===== src/rtl/ps2_scan_ctrl.sv =====
// PS/2 scan-code sequencer: drains the receive FIFO one byte at a time,
// folds E0/F0 prefixes into single key events, filters typematic repeats,
// tracks shift/ctrl state and hands events downstream on valid/ready.
module ps2_scan_ctrl (
  input  logic       clk,
  input  logic       clrn,
  input  logic [7:0] fifo_data,
  input  logic       fifo_ready,
  input  logic       fifo_overflow,
  output logic       fifo_nextdata_n,
  output logic       evt_valid,
  input  logic       evt_ready,
  output logic [7:0] evt_code,
  output logic       evt_ext,
  output logic       evt_break,
  output logic       shift_flag,
  output logic       ctrl_flag,
  output logic [7:0] press_cnt,
  output logic       err_flag
);

  typedef enum logic [1:0] {IDLE, POP, DECODE, EMIT} state_t;

  state_t     state, state_nxt;
  logic [7:0] byte_q, byte_nxt;
  logic       ext_pend, ext_pend_nxt;
  logic       brk_pend, brk_pend_nxt;
  logic       held_vld, held_vld_nxt;
  logic       held_ext, held_ext_nxt;
  logic [7:0] held_code, held_code_nxt;
  logic       lshift, lshift_nxt;
  logic       rshift, rshift_nxt;
  logic       lctrl, lctrl_nxt;
  logic       rctrl, rctrl_nxt;
  logic [7:0] evt_code_nxt;
  logic       evt_ext_nxt;
  logic       evt_brk_nxt;
  logic [7:0] press_nxt;
  logic       err_nxt;
  logic       key_match;

  // A code matches the held key only when a key is actually held.
  assign key_match = held_vld && ({ext_pend, byte_q} == {held_ext, held_code});

  // State register.
  always_ff @(posedge clk) begin
    if (!clrn) state <= IDLE;
    else       state <= state_nxt;
  end

  // Next-state and next-value logic for every register in the block.
  always_comb begin
    state_nxt     = state;
    byte_nxt      = byte_q;
    ext_pend_nxt  = ext_pend;
    brk_pend_nxt  = brk_pend;
    held_vld_nxt  = held_vld;
    held_ext_nxt  = held_ext;
    held_code_nxt = held_code;
    lshift_nxt    = lshift;
    rshift_nxt    = rshift;
    lctrl_nxt     = lctrl;
    rctrl_nxt     = rctrl;
    evt_code_nxt  = evt_code;
    evt_ext_nxt   = evt_ext;
    evt_brk_nxt   = evt_break;
    press_nxt     = press_cnt;
    err_nxt       = err_flag | fifo_overflow;
    case (state)
      IDLE: begin
        if (fifo_ready) begin
          byte_nxt  = fifo_data;
          state_nxt = POP;
        end
      end
      POP: state_nxt = DECODE;
      DECODE: begin
        state_nxt    = IDLE;
        ext_pend_nxt = 1'b0;
        brk_pend_nxt = 1'b0;
        case (byte_q)
          8'hE0: begin
            ext_pend_nxt = 1'b1;
            brk_pend_nxt = brk_pend;
          end
          8'hF0: begin
            ext_pend_nxt = ext_pend;
            brk_pend_nxt = 1'b1;
          end
          8'h00, 8'hFF: err_nxt = 1'b1;
          8'hAA: begin
            // Self-test pass: dropped, pend bits already cleared above.
          end
          default: begin
            // Modifiers follow every code, repeats included.
            if (!ext_pend && byte_q == 8'h12) lshift_nxt = !brk_pend;
            if (!ext_pend && byte_q == 8'h59) rshift_nxt = !brk_pend;
            if (!ext_pend && byte_q == 8'h14) lctrl_nxt  = !brk_pend;
            if (ext_pend  && byte_q == 8'h14) rctrl_nxt  = !brk_pend;
            if (!brk_pend) begin
              if (!key_match) begin
                held_vld_nxt  = 1'b1;
                held_ext_nxt  = ext_pend;
                held_code_nxt = byte_q;
                press_nxt     = press_cnt + 8'd1;
                evt_code_nxt  = byte_q;
                evt_ext_nxt   = ext_pend;
                evt_brk_nxt   = 1'b0;
                state_nxt     = EMIT;
              end
            end else begin
              if (key_match) held_vld_nxt = 1'b0;
              evt_code_nxt = byte_q;
              evt_ext_nxt  = ext_pend;
              evt_brk_nxt  = 1'b1;
              state_nxt    = EMIT;
            end
          end
        endcase
      end
      EMIT: begin
        if (evt_ready) state_nxt = IDLE;
      end
      default: state_nxt = IDLE;
    endcase
  end

  // Captured FIFO byte; pure data, so no reset.
  always_ff @(posedge clk) begin
    byte_q <= byte_nxt;
  end

  // Control and output registers; outputs are loaded from next-state values so none is combinational.
  always_ff @(posedge clk) begin
    if (!clrn) begin
      ext_pend        <= 1'b0;
      brk_pend        <= 1'b0;
      held_vld        <= 1'b0;
      held_ext        <= 1'b0;
      held_code       <= 8'h00;
      lshift          <= 1'b0;
      rshift          <= 1'b0;
      lctrl           <= 1'b0;
      rctrl           <= 1'b0;
      fifo_nextdata_n <= 1'b1;
      evt_valid       <= 1'b0;
      evt_code        <= 8'h00;
      evt_ext         <= 1'b0;
      evt_break       <= 1'b0;
      shift_flag      <= 1'b0;
      ctrl_flag       <= 1'b0;
      press_cnt       <= 8'h00;
      err_flag        <= 1'b0;
    end else begin
      ext_pend        <= ext_pend_nxt;
      brk_pend        <= brk_pend_nxt;
      held_vld        <= held_vld_nxt;
      held_ext        <= held_ext_nxt;
      held_code       <= held_code_nxt;
      lshift          <= lshift_nxt;
      rshift          <= rshift_nxt;
      lctrl           <= lctrl_nxt;
      rctrl           <= rctrl_nxt;
      fifo_nextdata_n <= (state_nxt != POP);
      evt_valid       <= (state_nxt == EMIT);
      evt_code        <= evt_code_nxt;
      evt_ext         <= evt_ext_nxt;
      evt_break       <= evt_brk_nxt;
      shift_flag      <= lshift_nxt | rshift_nxt;
      ctrl_flag       <= lctrl_nxt | rctrl_nxt;
      press_cnt       <= press_nxt;
      err_flag        <= err_nxt;
    end
  end

endmodule


===== config.mk =====
export PLATFORM = ihp-sg13g2
export DESIGN_NAME = ps2_scan_ctrl
export DESIGN_NICKNAME = d
export VERILOG_FILES = /design/src/rtl/ps2_scan_ctrl.sv
export SDC_FILE = /design/constraint.sdc
export NUM_CORES = 1
export LEC_CHECK = 0
export BUFFER_PORTS_ARGS = -buffer_cell sg13g2_buf_2
export CAP_MARGIN = 20
export CORE_ASPECT_RATIO = 1.5
export CORE_MARGIN = 25
export CORE_UTILIZATION = 53
export CTS_BUF_LIST = sg13g2_buf_4
export DETAILED_ROUTE_END_ITERATION = 10
export PLACE_DENSITY = 0.86
export SLEW_MARGIN = 30
export SYNTH_ARGS = -nofsm -noshare
export SYNTH_HDL_FRONTEND = slang
export SYNTH_SLANG_ARGS = --single-unit

===== constraint.sdc =====
create_clock -name clk -period 1.3 [get_ports clk]
set_clock_uncertainty 0.15 [all_clocks]
set_input_delay 0.39 -clock clk [delete_from_list [all_inputs] [get_ports clk]]
set_output_delay 0.39 -clock clk [all_outputs]
set_load 0.1 [all_outputs]

## After elaboration in Yosys (flattened, before gate mapping)

Index checks and enable logic that the tools add are counted.

| cells by class | value |
|---|---|
| multiplexer cells | 31 |
| bitwise operators | 8 |
| reduce and logical (&&, ||, !) cells | 17 |
| add/sub/neg operators | 1 |
| eq/ne operators | 15 |

Operators with widths:

| kind | number |
|---|---|
| $eq 8x8->1 const B | 4 |
| $mux 1 | 21 |
| $eq 8x5->1 const B | 2 |
| $mux 8 | 2 |
| $mux 2 | 5 |
| $eq 9x9->1 | 1 |
| $add 8x1->8 const B | 1 |
| $eq 8x7->1 const B | 1 |
| $logic_not 8->1 | 1 |
| $pmux 2 s4 | 1 |
| $reduce_and 4->1 | 2 |
| $eq 2x2->1 const B | 3 |
| $reduce_and 2->1 | 3 |
| $logic_and 1x1->1 | 5 |
| $not 1->1 | 5 |
| $reduce_or 5->1 | 1 |
| $ne 2x1->1 const B | 2 |
| $pmux 1 s2 | 2 |
| $or 1x1->1 | 3 |
| $reduce_and 3->1 | 1 |
| $eq 2x1->1 const B | 1 |
| $logic_not 1->1 | 2 |
| $logic_not 2->1 | 1 |
| $ne 2x2->1 const B | 1 |
| $reduce_or 2->1 | 1 |

| word-level totals | value |
|---|---|
| bits of input ports | 13 |
| bits in registers | 49 |
| output and inout bits | 23 |

## Depth between registers and ports, before layout

Gate-level depths: netlist of the first run.

| depth | value |
|---|---|
| depth in word-level cells | 7 |
| depth in mapped cells | 8 |
| gate-level depth less buffers | 5 |

## Least setup slack after synthesis of the first run

No wires, ideal clock.

| timing path | value |
|---|---|
| kind | register to register |
| from | register press_cnt[1] |
| to | register press_cnt[6] |
| setup slack | -0.204 ns |
| library setup time | 0.122 ns |
| required time | 1.028 ns |
| cell stages (with the launch flop) | 6 |
| clock period less this slack | 1.504 ns |
| data arrival time | 1.232 ns |
| path through | dfrbpq_1 -> nand4_1 -> a21oi_1 -> nand2_1 -> nor4_1 -> mux2_1 |

| between the ends | value |
|---|---|
| cells in the longest elaborated chain, start to end | 1 |

RTL lines:

| element | line | text |
|---|---|---|
| from (decl) | 18 | `output logic [7:0] press_cnt,` |
| from (signal assigned) | 171 | `press_cnt <= press_nxt;` |
| $add 8x1->8 | 105 | `press_nxt = press_cnt + 8'd1;` |

No other way between the ends.
A chain may end at the register's enable or synchronous reset.

## Worst setup path after layout of the first run

| timing path | value |
|---|---|
| from | register byte_q[3] |
| to | register held_code[7] |

| between the ends | value |
|---|---|
| cells in the longest elaborated chain, start to end | 4 |
| elaborated cells on any way between the ends | 11 |
| classes of those cells | 5 x eq/ne; 2 x bitwise; 4 x reduce/logical |

RTL lines:

| element | line | text |
|---|---|---|
| from (decl) | 25 | `logic [7:0] byte_q, byte_nxt;` |
| from (signal assigned) | 130 | `byte_q <= byte_nxt;` |
| $eq 8x8->1 (tied with other cells) | 81 | `case (byte_q)` |
| $reduce_or 5->1 (no source line) / $logic_and 1x1->1 (equally long branches) | n/a |  |
| $not 1->1 (no source line) | n/a |  |
| $reduce_and 4->1 (no source line) (*) | n/a |  |
| to (signal assigned) | 159 | `held_code <= held_code_nxt;` |
| to (decl) | 30 | `logic [7:0] held_code, held_code_nxt;` |

Every way passes the cells marked *; elsewhere a longest branch is shown, timed or not.

==> results.json, run 1 <==
{
  "grt_usage_pct": 6.395,
  "fin_crit_ns": 1.440,
  "ant_nets": 0,
  "p_per_area_nw_per_um2": 596.6,
  "power.share.switching_pct": 23.16,
  "cts_tree": "done",
  "critPathRequiredTime_ns": 1.27,
  "final_layout_size_suffix_gt1_share_pct": 26.16,
  "grt-ovfl-total": 0,
  "clock-sinks": 49,
  "final-setup-viol-count": 34,
  "start_util_pct": 55.70,
  "layout_common_cells": "64 x buf_1, 49 x tiehi, 44 x buf_2, 36 x dfrbpq_1, 35 x and2_1",
  "setup_ws_ns": -0.1401,
  "area_delta_synth_final_pct": 35.23,
  "final_common_cell": "buf_1",
  "p_int_w": 0.002870,
  "die_h_um": 164.5,
  "grt_max_degree": 9,
  "dr.pass1.iters": 4,
  "port_buffers": 35,
  "cts.clk_slew.worst_paths_ns": 0.05,
  "syn_area_sq_um": 4630,
  "maxCapViolCount": 0,
  "coreArea_sq_um": 8314,
  "metal3_usage_pct": 7.968,
  "comb_power_share_pct": 22.1,
  "wl_per_cell_um": 24.56,
  "metal4_usage_pct": 0.2051,
  "syn_inst": 239,
  "viasPerCell": 5.560,
  "hold_class": "reg -> reg",
  "power.switching_w": 0.0008650,
  "antenna_found_initial": 0,
  "die_x_um": 126.3,
  "ys_seq_area_share_pct": 51.84,
  "tap_cells": 0,
  "endpoint_kind": "register",
  "postSynthAreaPerCell_sq_um": 19.37,
  "drt_iter0_markers": 269,
  "routed_wl_um": 10050,
  "grt_pass1_vias": 2137,
  "cts.path.max_buffers": 2,
  "drv_fanout": 0,
  "diodes": 0,
  "fin_nets": 417,
  "yosysUniqueCellTypes": 33,
  "max_clock_freq_mhz": 694.4,
  "post-dp-hpwl_um": 6565,
  "root_buffer": "buf_4",
  "finalCritPeriodShare_pct": 110.8,
  "cp-start-kind": "register",
  "grt-busiest-layer": "Metal2",
  "whs_ns": 0.1677,
  "vdd_drop_max_mv": 5.618,
  "violations": "setup timing",
  "cp_data_arrival_time_ns": 1.41,
  "final-max-slew-violation-count": 0,
  "clockPowerShare_pct": 16.2,
  "grt_pass1_wl_um": 14340,
  "drc_errors": 0,
  "p_leak_nw": 171.4,
  "finalPower_w": 0.003735,
  "hold_viol": 0,
  "critical_path_class": "reg -> reg",
  "synth-seq-cells": 49,
  "rsz0062_at_grt": "yes",
  "dieArea_sq_um": 20780,
  "insertion_delay_ns": 0.24,
  "cts_made_buffers": 9,
  "core.rowCount": 29,
  "max-slew-margin-rel_pct": 91.05,
  "gp_congestion": 0.4932,
  "ys_warn_count": 1,
  "io-pin-count": 36,
  "grt.metal2_usage_pct": 18.82,
  "pwr-share-seq_pct": 61.7,
  "htreeDepth": 3,
  "worstPathMaxFanout": 6,
  "worst_pin_slew_ns": 0.2243,
  "vias": 2274,
  "final_util_pct": 75.32,
  "status": "finished with violations"
}
-- synthesized netlist by cell type (all sizes together) --
master | count | area (sq um)
buf | 16 | 252.2
a21oi | 9 | 81.65
or4 | 1 | 14.52
nand3 | 5 | 45.36
o21ai | 5 | 45.36
or2 | 2 | 19.96
xnor2 | 1 | 14.52
or3 | 1 | 12.70
tiehi | 1 | 7.258
nor2 | 16 | 116.1
nand2 | 11 | 79.83
and3 | 1 | 12.70
mux2 | 37 | 676.8
nor4 | 15 | 163.3
and4 | 3 | 45.36
dfrbpq | 49 | 2400
nand3b | 4 | 50.80
xor2 | 8 | 116.1
nand4 | 1 | 10.89
nor3 | 4 | 43.55
a21o | 1 | 14.52
nand2b | 3 | 27.22
inv | 8 | 43.55
nor2b | 2 | 18.14
and2 | 35 | 317.5
-- cell families after synthesis --
logic type             after synthesis  share of synthesized area [%]
AO/OA/AOI/OAI                       15                          3.056
XOR/XNOR                             9                          2.821
buffers and inverters               24                          6.387
flip-flops                          49                          51.84
multiplexers                        37                          14.62
other                                1                         0.1567
AND/OR/NAND/NOR                    104                          21.12
-- metrics by stage --
| step | instance area, sq um | setup WS (ns) | instances | setup TNS [ns] |
|---|---|---|---|---|
| after floorplan | 4997 | -0.03390 | 287 | -0.2733 |
| after global placement | 5616 | -0.1293 | 364 | -2.362 |
| after detailed placement | 5616 | -0.1816 | 364 | -2.812 |
| after CTS | 6026 | -0.08461 | 397 | -1.220 |
| after global routing | 6261 | -0.2097 | 409 | -6.015 |
| final | 6261 | -0.1401 | 409 | -3.513 |
-- power groups by stage --
| stage | Clock (W) | Combinational (W) | Sequential, W |
|---|---|---|---|
| 3_5_place_dp | 0 | 0.000637 | 0.00231 |
| 4_1_cts | 0.000620 | 0.000694 | 0.00229 |
| 2_1_floorplan | 0 | 0.000382 | 0.00239 |
| 6_report | 0.000607 | 0.000826 | 0.00230 |
| 3_3_place_gp | 0 | 0.000620 | 0.00230 |
| 5_1_grt | 0.000681 | 0.000890 | 0.00231 |
-- final timing paths --
kind                            startpoint           end  slack (ns)  cells past startpoint
worst max-delay path             byte_q[3]  held_code[7]       -0.14                      8
worst min-delay path              held_vld      held_vld        0.17                      2
worst max register to register   byte_q[3]  held_code[7]       -0.14                      8
worst min register to register    held_vld      held_vld        0.17                      2
-- critical path, cell delays in order (launching register included) --
cell and delay [ns]:
dfrbpq_2 0.23, and4_2 0.13, o21ai_1 0.15, nand3_1 0.13
buf_2 0.11, nor3_2 0.09, buf_8 0.11, buf_1 0.08
mux2_1 0.16
-- layout make-up --
| type | count | area [sq um] |
|---|---|---|
| flip-flops and latches | 49 | 2424 |
| repair buffers | 122 | 1179 |
| fillers | 347 | 2052 |
| inverters | 8 | 43.55 |
| clock inverters | 7 | 38.10 |
| multi-input cells | 165 | 2090 |
| clock buffers | 9 | 130.6 |
| tie cells | 49 | 355.6 |
-- flip-flops by register name, summed over array words and instances (netlist names), 2 cells and up --
| register | count |
|---|---|
| press_cnt | 8 |
| state | 2 |
| byte_q | 8 |
| evt_code | 8 |
| held_code | 8 |
-- routing by layer --
layer | part of all wire [%] | routed length [um] | vias up
Metal1 | - | - | 1146
Metal2 | 56 | 5661 | 996
Metal3 | 33 | 3356 | 132
Metal4 | 10 | 1028 | 0
Metal5 | 0 | 0 | -
-- what timing repair did --
item | in CTS | in global routing
gates resized for setup | 22 | 25
hold buffers | 0 | 0
setup endpoints to repair | 37 | 40
setup buffers | 17 | 14
pin swaps | 8 | 11
Power figures use the tool's default switching activity.
==> run 2, diff against run 1 <==
--- a/config.mk
+++ b/config.mk
@@ -9,10 +9,10 @@
 export CAP_MARGIN = 20
 export CORE_ASPECT_RATIO = 1.5
 export CORE_MARGIN = 25
-export CORE_UTILIZATION = 53
+export CORE_UTILIZATION = 55
 export CTS_BUF_LIST = sg13g2_buf_4
 export DETAILED_ROUTE_END_ITERATION = 10
-export PLACE_DENSITY = 0.86
+export PLACE_DENSITY = 0.85
 export SLEW_MARGIN = 30
 export SYNTH_ARGS = -nofsm -noshare
 export SYNTH_HDL_FRONTEND = slang
==> constraint.sdc (replaced) <==
create_clock -name clk -period 1.8 [get_ports clk]
set_clock_uncertainty 0.15 [all_clocks]
set_input_delay 0.54 -clock clk [delete_from_list [all_inputs] [get_ports clk]]
set_output_delay 0.54 -clock clk [all_outputs]
set_load 0.1 [all_outputs]
==> run 2 against run 1 <==
The run now ends clean. Sequential share of layout area is 6.0 points higher. Largest cell class unchanged. Hold slack worse by 0.0086 ns. Largest power group unchanged. Wire length is 25% lower. Critical path type unchanged.
==> results.json, run 2 (synthesis gave the netlist of run 1 again) <==
{
  "status": "finished clean",
  "tap_cells": 0,
  "ant_nets": 0,
  "wl_metal2_um": 4627,
  "insertion_delay_ns": 0.23,
  "cts-resized-gates": 0,
  "reg2reg_depth": 7,
  "hold_viol": 0,
  "cts_made_buffers": 9,
  "final-max-slew-violation-count": 0,
  "wl_metal4_um": 160,
  "endpoint_kind": "register",
  "htreeDepth": 3,
  "dr.pass1.iters": 4,
  "dieArea_sq_um": 20280,
  "coreArea_sq_um": 8156,
  "pwr-share-seq_pct": 66.9,
  "path_buf_inv": 2,
  "pre_cts_ws_ns": 0.1745,
  "cp_data_arrival_time_ns": 1.63,
  "cts.clk_slew.worst_paths_ns": 0.05,
  "grt-ovfl-total": 0,
  "io-pin-count": 36,
  "grt_pass1_wl_um": 12050,
  "layout_common_cells": "49 x dfrbpq_1, 49 x tiehi, 39 x buf_2, 35 x and2_1, 34 x mux2_1",
  "p_per_area_nw_per_um2": 458.2,
  "rsz0062_at_grt": "no",
  "p_leak_nw": 199.5,
  "wl_per_cell_um": 22.17,
  "final-setup-viol-count": 0,
  "post-cts-setup-buffers": 0,
  "wl_metal3_um": 2795,
  "nFillCells": 414,
  "power.switching_w": 0.0005214,
  "fin_nets": 350,
  "cts-hold-fix-buffers": 0,
  "multi_input_area_sq_um": 1927,
  "maxCapViolCount": 0,
  "post-dp-hpwl_um": 6134,
  "finalCritPeriodShare_pct": 92.07,
  "slowest_delay_ns": 0.25,
  "clock-sinks": 49,
  "start_util_pct": 56.77,
  "max-slew-margin-rel_pct": 91.25,
  "cp-start-kind": "register",
  "grt_usage_pct": 5.470,
  "cts.path.max_buffers": 2,
  "antenna_found_initial": 0,
  "vias": 1832,
  "crit_slowest_cell": "dfrbpq_1",
  "worst_pin_slew_ns": 0.2195,
  "root_buffer": "buf_4",
  "critical_path_class": "reg -> reg",
  "comb_power_share_pct": 15.8,
  "gp_congestion": 0.4836,
  "area_delta_synth_final_pct": 15.87,
  "hold_depth": 2,
  "core.rowCount": 29,
  "die_x_um": 124.9,
  "cts_tree": "done",
  "clockPowerShare_pct": 17.3,
  "worstPathMaxFanout": 8,
  "port_buffers": 35,
  "drt_iter0_markers": 78,
  "final_layout_size_suffix_gt1_share_pct": 16.08,
  "regArea_sq_um": 2400,
  "critPathRequiredTime_ns": 1.77,
  "drv_fanout": 0,
  "p_int_w": 0.001937,
  "routed_wl_um": 7582,
  "die_h_um": 162.4,
  "setup_ws_ns": 0.1428,
  "grt_max_degree": 9,
  "vdd_drop_max_mv": 3.402,
  "grt_pass1_vias": 1863,
  "drc_errors": 0,
  "max_clock_freq_mhz": 603.4,
  "fin_tns_setup_ns": 0,
  "hold_class": "reg -> reg",
  "crit_chain": "buf_1 -> nor4_1 -> o21ai_1 -> nand3_1 -> buf_1 -> nor4_1 -> mux2_1",
  "fin_crit_ns": 1.657,
  "diodes": 0,
  "power.share.switching_pct": 21.21,
  "cp.depth": 7,
  "viasPerCell": 5.357,
  "path_delay_family": "simple AND/OR/NAND/NOR gates"
}
## run 2: cell count changes in the layout (fill, tap and decap cells not counted), sizes merged
cell  before  now
buf      131   64
## run 2: stage by stage
step | utilization [%] | instance area, sq um | power (W) | cells | hold WS (ns)
after floorplan | - | 4979 | 0.002004 | 287 | 0.1206
after global placement | 63.72 | 5196 | 0.002044 | 326 | 0.1385
after detailed placement | 63.72 | 5196 | 0.002051 | 326 | 0.1492
after CTS | 65.78 | 5365 | 0.002474 | 342 | 0.1644
after global routing | 65.78 | 5365 | 0.002557 | 342 | 0.1795
final | 65.78 | 5365 | 0.002458 | 342 | 0.1591
## run 2: final timing paths
path | to | slack, ns | from
setup / recovery | press_cnt[4] | 0.14 | byte_q[3]
hold / removal | evt_break | 0.16 | evt_break
setup reg to reg | press_cnt[4] | 0.14 | byte_q[3]
hold reg to reg | evt_break | 0.16 | evt_break
## run 2: power by group through the flow
| stage | Clock [W] | Sequential (W) | Combinational [W] |
|---|---|---|---|
| 4_1_cts | 0.000441 | 0.00164 | 0.000388 |
| 5_1_grt | 0.000482 | 0.00165 | 0.000421 |
| 3_3_place_gp | 0 | 0.00166 | 0.000384 |
| 6_report | 0.000425 | 0.00165 | 0.000387 |
| 2_1_floorplan | 0 | 0.00173 | 0.000276 |
| 3_5_place_dp | 0 | 0.00166 | 0.000386 |
## run 2: final cells by class
type	instances	area share (%)
sequential	49	44.74
clock buffer	9	2.435
inverter	8	0.8116
clock inverter	7	0.7102
multi-input combinational	165	35.91
tie	49	6.628
timing repair buffer	55	8.759
## run 2: metal layers
| layer | vias to the layer above | global-route usage (%) | part of all wire (%) |
|---|---|---|---|
| Metal1 | 1011 | - | - |
| Metal3 | 39 | 7.398 | 37 |
| Metal4 | 0 | 0 | 2.1 |
| Metal5 | - | 0 | 0 |
| Metal2 | 782 | 15.48 | 61 |
## run 2: tightest hold or removal path: cells and delay by family, from the launching register on
kind / cells / cell delay [ns]
DFF: 1 / 0.19
AOI/OAI and AO/OA: 2 / 0.09
==> run 3, diff against run 2 <==
--- a/config.mk
+++ b/config.mk
@@ -7,7 +7,7 @@
 export LEC_CHECK = 0
 export BUFFER_PORTS_ARGS = -buffer_cell sg13g2_buf_2
 export CAP_MARGIN = 20
-export CORE_ASPECT_RATIO = 1.5
+export CORE_ASPECT_RATIO = 0.6
 export CORE_MARGIN = 25
 export CORE_UTILIZATION = 55
 export CTS_BUF_LIST = sg13g2_buf_4
==> run 3 against run 2 <==
Cell area up 0.78%. Cell count up 1.8%. Setup slack got worse by 0.045 ns. Sequential power barely moved. Critical path depth is 1 lower. Combinational power decreased by 1%. Register-to-register slack got worse by 0.04 ns. Die area up 0.55%. Sequential share of layout area down 0.35 points. Sequential cell count is the same. Total power grew 1.4%.
==> results.json, run 3 (synthesis gave the netlist of run 1 again) <==
{
  "grt_pass1_vias": 2015,
  "reg2reg_depth": 6,
  "max-slew-margin-rel_pct": 88.77,
  "port_buffers": 35,
  "critical_path_class": "reg -> reg",
  "dieArea_sq_um": 20390,
  "core.rowCount": 18,
  "wl_per_cell_um": 24.21,
  "clock-sinks": 49,
  "drv_fanout": 0,
  "cts-hold-fix-buffers": 0,
  "tap_cells": 0,
  "grt_max_degree": 9,
  "coreArea_sq_um": 8002,
  "crit_chain": "xor2_1 -> nor4_1 -> and4_2 -> a21o_2 -> buf_1 -> mux2_1",
  "diodes": 0,
  "routed_wl_um": 8426,
  "cp-start-kind": "register",
  "ant_nets": 0,
  "startpoint": "byte_q[6]",
  "grt_pass1_wl_um": 13260,
  "final_util_pct": 67.57,
  "p_leak_nw": 188.7,
  "stdcell_count": 348,
  "fin_tns_setup_ns": 0,
  "rsz0062_at_grt": "no",
  "min_from": "held_vld",
  "area_delta_synth_final_pct": 16.77,
  "final-setup-viol-count": 0,
  "die_h_um": 121.1,
  "final-max-slew-violation-count": 0,
  "finalCritPeriodShare_pct": 94.55,
  "design_area_sq_um": 5407,
  "root_buffer": "buf_4",
  "layout_common_cells": "49 x dfrbpq_1, 49 x tiehi, 37 x buf_2, 35 x and2_1, 34 x mux2_1",
  "cts_made_buffers": 9,
  "r2r_slack_ns": 0.1,
  "max_clock_freq_mhz": 587.6,
  "fin_nets": 356,
  "dr.pass1.iters": 4,
  "cts_tree": "done",
  "hold_class": "reg -> reg",
  "crit_slowest_cell": "and4_2",
  "hold_viol": 0,
  "io-pin-count": 36,
  "p_per_area_nw_per_um2": 461.1,
  "slowest_delay_ns": 0.30,
  "grt-ovfl-total": 0,
  "antenna_found_initial": 0,
  "rr_startpoint": "byte_q[6]",
  "insertion_delay_ns": 0.24,
  "endpoint_kind": "register",
  "viasPerCell": 5.477,
  "place_area_sq_um": 5198,
  "drt_iter0_markers": 115,
  "nFillCells": 391,
  "gp_congestion": 0.4871,
  "cts.path.max_buffers": 2,
  "drc_errors": 0,
  "final_layout_size_suffix_gt1_share_pct": 15.52,
  "whs_ns": 0.1633,
  "place_inst": 327,
  "die_x_um": 168.5,
  "rr_endpoint": "evt_code[0]",
  "post-dp-hpwl_um": 6521,
  "fin_crit_ns": 1.702,
  "critPathRequiredTime_ns": 1.77,
  "grt_usage_pct": 5.892,
  "cts.clk_slew.worst_paths_ns": 0.05,
  "cp_data_arrival_time_ns": 1.68,
  "cp-endpoint": "evt_code[0]",
  "worst_pin_slew_ns": 0.2817,
  "htreeDepth": 3,
  "start_util_pct": 57.87,
  "worstPathMaxFanout": 8,
  "maxCapViolCount": 0,
  "vias": 1906,
  "status": "finished clean",
  "vdd_drop_max_mv": 4.183
}
## run 3: cell types whose count changed in the layout (fill, tap and decap cells not counted), sizes merged
cell	previous run	this run
buf	64	70
## run 3: cell type report
cell class	instances	area [sq um]	area share, %
flip-flops and latches	49	2400	44.40
multi-input cells	165	1929	35.67
repair buffers	61	509.8	9.430
tie cells	49	355.6	6.577
clock buffers	9	130.6	2.416
inverters	8	43.55	0.8054
clock inverters	7	38.10	0.7047
## run 3: metal layers
layer	track usage (%)	wire [um]	part of all wire, %	vias to the layer above
Metal1	-	-	-	1018
Metal2	14.04	4285	51	861
Metal3	10.04	4034	48	24
Metal4	0	100	1.2	3
Metal5	0	5	0.059	-
## run 3: how the worst min path moves through the flow
stage               slack (ns)  cells past startpoint        end
floorplan                 0.12                      2   held_vld
global placement          0.14                      2   held_vld
global route              0.19                      2  evt_break
CTS                       0.16                      2   held_vld
finish                    0.16                      2   held_vld
detailed placement        0.15                      2   held_vld
## run 3: critical path: cells and delay by family (launching register included)
family	cells	cell delay, ns
compound gates	1	0.21
xor+xnor	1	0.11
buf+inv	1	0.14
flops	1	0.28
mux	1	0.18
simple gates	2	0.52
## run 3: repair_timing
action | 4_1_cts | 5_1_grt
setup buffers | 0 | 5
setup endpoints to repair | 0 | 6
resized for setup | 0 | 1
## run 3: report_power, final
group	switching (W)	internal [W]
Combinational	0.000225	0.000157
Clock	0.000250	0.000196
Sequential	0.0000794	0.00158
## run 3: stage by stage
stage	setup WS (ns)	power, W
after floorplan	0.2956	0.002004
after global placement	0.1133	0.002042
after detailed placement	0.09407	0.002053
after CTS	0.08133	0.002492
after global routing	0.0002338	0.002594
final	0.09812	0.002493
